==> src/rtl/alu_arbiter.sv <==
// Round-robin arbiter that lets two requesters share one combinational ALU.
// One operation is in flight at a time: IDLE accepts, EXEC registers the result, RESP holds it until it is consumed.
module alu_arbiter #(
    parameter int BUS_WIDTH = 8
) (
    input  logic                 clk,
    input  logic                 rst_n,
    input  logic                 req_valid_0,
    input  logic                 req_valid_1,
    output logic                 req_ready_0,
    output logic                 req_ready_1,
    input  logic [3:0]           opcode_0,
    input  logic [3:0]           opcode_1,
    input  logic [BUS_WIDTH-1:0] a_0,
    input  logic [BUS_WIDTH-1:0] a_1,
    input  logic [BUS_WIDTH-1:0] b_0,
    input  logic [BUS_WIDTH-1:0] b_1,
    input  logic                 carry_in_0,
    input  logic                 carry_in_1,
    output logic                 rsp_valid_0,
    output logic                 rsp_valid_1,
    input  logic                 rsp_ready_0,
    input  logic                 rsp_ready_1,
    output logic [BUS_WIDTH-1:0] rsp_y,
    output logic [4:0]           rsp_flags,
    output logic                 busy
);

    typedef enum logic [1:0] {
        IDLE = 2'd0,
        EXEC = 2'd1,
        RESP = 2'd2
    } state_t;

    localparam logic [BUS_WIDTH:0] EXT_ONE = 1;

    state_t               state, state_nxt;
    logic                 prio;
    logic                 grant;
    logic [3:0]           lat_op;
    logic [BUS_WIDTH-1:0] lat_a, lat_b;
    logic                 lat_cin;
    logic                 accept;
    logic                 rsp_taken;

    logic [BUS_WIDTH-1:0] alu_y;
    logic [BUS_WIDTH:0]   ext;
    logic                 alu_carry, alu_borrow, alu_invalid;
    logic [4:0]           alu_flags;

    assign busy      = (state != IDLE);
    assign rsp_taken = grant ? rsp_ready_1 : rsp_ready_0;

    // Ready is a combinational function of valid; prio only breaks ties.
    always_comb begin
        // NOTE: every output of this block gets a default first so no latch is inferred.
        state_nxt   = state;
        req_ready_0 = 1'b0;
        req_ready_1 = 1'b0;
        accept      = 1'b0;
        case (state)
            IDLE: begin
                if (req_valid_0 && (!req_valid_1 || !prio)) req_ready_0 = 1'b1;
                else if (req_valid_1)                       req_ready_1 = 1'b1;
                accept = req_ready_0 | req_ready_1;
                if (accept) state_nxt = EXEC;
            end
            EXEC:    state_nxt = RESP;
            RESP:    if (rsp_taken) state_nxt = IDLE;
            default: state_nxt = IDLE;
        endcase
    end

    always_comb begin
        alu_y       = '0;
        ext         = '0;
        alu_carry   = 1'b0;
        alu_borrow  = 1'b0;
        alu_invalid = 1'b0;
        case (lat_op)
            4'd1: alu_y = lat_a + lat_b;
            4'd2: begin
                ext       = {1'b0, lat_a} + {1'b0, lat_b} + {{BUS_WIDTH{1'b0}}, lat_cin};
                alu_y     = ext[BUS_WIDTH-1:0];
                alu_carry = ext[BUS_WIDTH];
            end
            4'd3: begin
                ext        = {1'b0, lat_a} - {1'b0, lat_b};
                alu_y      = ext[BUS_WIDTH-1:0];
                alu_borrow = ext[BUS_WIDTH];
            end
            4'd4: begin
                ext       = {1'b0, lat_a} + EXT_ONE;
                alu_y     = ext[BUS_WIDTH-1:0];
                alu_carry = ext[BUS_WIDTH];
            end
            4'd5: begin
                ext        = {1'b0, lat_a} - EXT_ONE;
                alu_y      = ext[BUS_WIDTH-1:0];
                alu_borrow = ext[BUS_WIDTH];
            end
            4'd6:    alu_y = lat_a & lat_b;
            4'd7:    alu_y = ~lat_a;
            4'd8:    alu_y = {lat_a[BUS_WIDTH-2:0], lat_a[BUS_WIDTH-1]};
            4'd9:    alu_y = {lat_a[0], lat_a[BUS_WIDTH-1:1]};
            default: alu_invalid = 1'b1;
        endcase
    end

    assign alu_flags = {alu_invalid, ^alu_y, (alu_y == '0), alu_borrow, alu_carry};

    // Reset clears the response path too, so an interrupted operation never surfaces.
    always_ff @(posedge clk or negedge rst_n) begin
        if (!rst_n) begin
            state       <= IDLE;
            prio        <= 1'b0;
            grant       <= 1'b0;
            lat_op      <= '0;
            lat_a       <= '0;
            lat_b       <= '0;
            lat_cin     <= 1'b0;
            rsp_valid_0 <= 1'b0;
            rsp_valid_1 <= 1'b0;
            rsp_y       <= '0;
            rsp_flags   <= '0;
        end else begin
            // NOTE: all state here uses non-blocking assignments so every register samples pre-edge values.
            state <= state_nxt;
            case (state)
                IDLE: if (accept) begin
                    grant   <= req_ready_1;
                    prio    <= req_ready_0;
                    lat_op  <= req_ready_1 ? opcode_1   : opcode_0;
                    lat_a   <= req_ready_1 ? a_1        : a_0;
                    lat_b   <= req_ready_1 ? b_1        : b_0;
                    lat_cin <= req_ready_1 ? carry_in_1 : carry_in_0;
                end
                EXEC: begin
                    rsp_y       <= alu_y;
                    rsp_flags   <= alu_flags;
                    rsp_valid_0 <= ~grant;
                    rsp_valid_1 <= grant;
                end
                RESP: if (rsp_taken) begin
                    rsp_valid_0 <= 1'b0;
                    rsp_valid_1 <= 1'b0;
                end
                default: ;
            endcase
        end
    end

endmodule

==> config.mk <==
export PLATFORM = ihp-sg13g2
export DESIGN_NAME = alu_arbiter
export DESIGN_NICKNAME = d
export VERILOG_FILES = /design/src/rtl/alu_arbiter.sv
export SDC_FILE = /design/constraint.sdc
export NUM_CORES = 1
export LEC_CHECK = 0
export ABC_CLOCK_PERIOD_IN_PS = 3010
export BUFFER_PORTS_ARGS = -buffer_cell sg13g2_buf_2
export CORE_MARGIN = 17
export CORE_UTILIZATION = 59
export CTS_CLUSTER_DIAMETER = 60
export DETAILED_ROUTE_END_ITERATION = 6
export PLACE_DENSITY = 0.9
export SYNTH_ARGS = -nofsm -noshare
export SYNTH_HDL_FRONTEND = slang
export SYNTH_SLANG_ARGS = --single-unit
==> constraint.sdc <==
create_clock -name clk -period 3.01 [get_ports clk]
set_input_delay 0.602 -clock clk [delete_from_list [all_inputs] [get_ports clk]]
set_output_delay 0.602 -clock clk [all_outputs]
set_load 0.03 [all_outputs]
==> results_dict.tcl <==
set metrics [dict create \
    worst-endpoint-required_ns 3.12 \
    post_synthesis_register_bit_count 40 \
    grt.overflow.total 0 \
    post_synth_inst_count 571 \
    io_buffer_count 65 \
    place_ws_ns 0.6884 \
    dr_wl_metal4_mm 1.563 \
    min-delay-start "lat_b[6]" \
    drc 0 \
    critical_path_peak_fanout 8 \
    timing.max_cap.violations 0 \
    ys.warnings.count 1 \
    grt_max_degree 9 \
    fin_crit_ns 2.401 \
    count_of_instances_resized_after_the_clock_tree_is_built 0 \
    max_freq_ghz 0.4165 \
    launching_element_of_the_worst_setup_path "lat_b[0]" \
    nets 687 \
    netlist-cell-type-count 39 \
    peakVddDrop_mv 6.081 \
    die_w_um 144.9 \
    slowest_stage "sg13g2_a221oi_1" \
    end_kind "flip-flop" \
    n_fill_cell 611 \
    synthesis.area_per_instance_um2 12.70 \
    top_layer_used "Metal5" \
    insertedDiodeCount 0 \
    antenna_left 0 \
    gp_congestion 0.5552 \
    mappedNetlistArea_mm2 0.007254 \
    holdCritPathClass "reg -> reg" \
    finalHoldViolCount 0 \
    total_number_of_vias 4511 \
    post-route-worst-setup-slack_ns 0.6088 \
    cts_buffers 9 \
    core_area_mm2 0.01168 \
    pin_count 66 \
    postSynth.topFlopCell "sg13g2_dfrbpq_1" \
    static-leakage-power_nw 291.9 \
    cts_tree "built" \
    worst_skew_ns 0.006734 \
    seqCellArea_mm2 0.001960 \
    fraction_of_layout_instances_using_a_drive_strength_above_1 0.1381 \
    tap-cell-count 0 \
    syn2layout_area_growth_pct 5.378 \
    cp_cell_sequence "buf_1 > nor2b_2 > a221oi_1 > a22oi_1 > nand3_1 > a21oi_1 > xor2_1 > a221oi_1 > nand2b_2 > a22oi_1 > or4_1 > nand3_1" \
    routedLengthmetal2_mm 7.597 \
    drt_wl_total_mm 15.93 \
    clkSinkCount 40 \
    place_hpwl_mm 12.80 \
    timing.critical_path.buf_inv 1 \
    die_area_mm2 0.02099 \
    relSlewSlack 0.8293 \
    slew_violations 0 \
    worst_setup_hold_path_clk_slew_ns 0.04 \
    wl_metal3_mm 6.715 \
    mappedNetlistNets 619 \
    drtIter0Drc 520 \
    timing.rr.start "lat_b[0]" \
    grt_pass1_vias 4201 \
    arrival_ns 2.51 \
    start_kind "flip-flop" \
    ys_seq_area_frac 0.2702 \
    multi_input_comb_area_mm2 0.004507 \
    crit_family "compound AO/OA/AOI/OAI gates" \
    cts-hold-fix-buffers 0 \
    post-cts-setup-buffers 0 \
    clk_root_buffer_cell "sg13g2_buf_4" \
    min_period_over_period 0.7977 \
    die_height_um 144.9 \
    report.final.setup_viol 0 \
    worst_slew_pin_slew_ns 0.4280 \
    post-layout-total-power_mw 3.929 \
    timing.setup.tns_ns 0 \
    number_of_max_fanout_violations_in_the_final_report 0 \
    grt_setup_unrepaired "false" \
    initial_standard_cell_utilization_of_the_core 0.6208 \
    grt_antenna_before_repair 0 \
    post_drt_wl_per_cell_um 25.01 \
    rows 28 \
    grt_pass1_wl_mm 25.73 \
    detail_route.vias_per_cell 7.082 \
    htree_levels 3 \
    worstSkewPairLatency_ns 0.22 \
    global_route.usage.total 0.1035 \
    timing_worst_setup_path_type "reg -> reg" \
    critical-path-max-stage-delay_ns 0.35 \
    pwr_density_cell_mw_per_mm2 513.9 \
    firstDrtPassIters 5 \
    max_buffers_root_to_sink 2 \
    run_status "complete, no violations" \
]
## Yosys cell counts (all sizes together) (10+ instances only)
cell type / instances / area, µm²
a21o: 22 / 281.2
a21oi: 36 / 326.6
a221oi: 20 / 290.3
a22oi: 14 / 151.9
and2: 20 / 181.4
buf: 56 / 678.6
dfrbpq: 40 / 1960
inv: 19 / 108.9
nand2: 69 / 504.4
nand2b: 35 / 323.0
nand3: 24 / 217.7
nor2: 33 / 239.5
nor2b: 12 / 119.8
nor3: 10 / 97.98
o21ai: 98 / 889.1
xor2: 10 / 145.2
## worst paths after layout
check | to | slack [ns] | cells past startpoint
setup / recovery | rsp_flags[3] | 0.61 | 12
hold / removal | lat_b[6] | 0.29 | 2
setup reg to reg | rsp_flags[3] | 0.61 | 12
hold reg to reg | lat_b[6] | 0.29 | 2
max in group asynchronous | rsp_y[6] | 2.09 | 2
min in group asynchronous | rsp_y[0] | 0.61 | 1
## sequential cells by signal, summed over array words and instances (netlist names), 2 cells and up
register / count
lat_a: 8
lat_b: 8
lat_op: 4
rsp_flags: 5
rsp_y: 8
state: 2
## layout by cell type (no fill, tap or decap), drive strengths merged, types with 5 or more instances in the layout
| cell type | n |
|---|---|
| nand2 | 69 |
| mux2 | 8 |
| nand3 | 24 |
| a221oi | 20 |
| dfrbpq | 40 |
| and3 | 7 |
| inv | 19 |
| nand2b | 35 |
| a21o | 22 |
| nor2 | 33 |
| and2 | 20 |
| nand4 | 8 |
| a22oi | 14 |
| buf | 122 |
| xnor2 | 7 |
| or4 | 5 |
| nor2b | 12 |
| o21ai | 98 |
| a21oi | 36 |
| xor2 | 10 |
| nor3 | 10 |
## logic make-up (layout without fill, tap and decap cells)
logic type / count (synthesis) / in the layout / share of synthesized area
flip-flops: 40 / 40 / 0.2702
AND/OR/NAND/NOR: 241 / 241 / 0.2999
AO/OA/AOI/OAI: 190 / 190 / 0.2673
multiplexers: 8 / 8 / 0.02001
buffers and inverters: 75 / 141 / 0.1086
XOR/XNOR: 17 / 17 / 0.03402
## power breakdown
part | switching [mW] | internal (mW) | total (mW)
clock | 0.112 | 0.109 | 0.222
combinational | 1.54 | 0.944 | 2.48
sequential | 0.166 | 1.06 | 1.23
## final cells by class
type	count	area share
inverter	19	0.01424
timing repair buffer	113	0.1227
clock buffer	9	0.01709
multi-input combinational	456	0.5896
sequential	40	0.2563
## metrics by stage
stage,util,hold WS [ns],cells,instance area (µm²)
finish,0.6542,0.2858,637,7644
global placement,0.6430,0.2713,628,7513
CTS,0.6542,0.2867,637,7644
floorplan,-,0.2866,571,7254
detailed placement,0.6430,0.2753,628,7513
global route,0.6542,0.3031,637,7644
## worst register-to-register path, stage delays in order (launching register included)
cell	delay [ns]
sg13g2_dfrbpq_1	0.27
sg13g2_buf_1	0.19
sg13g2_nor2b_2	0.21
sg13g2_a221oi_1	0.11
sg13g2_a22oi_1	0.23
sg13g2_nand3_1	0.20
sg13g2_a21oi_1	0.13
sg13g2_xor2_1	0.09
sg13g2_a221oi_1	0.35
sg13g2_nand2b_2	0.19
sg13g2_a22oi_1	0.08
sg13g2_or4_1	0.19
sg13g2_nand3_1	0.04
## layer usage
layer	vias up	track usage
Metal1	2168	-
Metal3	265	0.1496
Metal5	-	0
Metal2	2070	0.2752
Metal4	8	0.005911
Note: power is estimated with default switching activity, not from simulation.
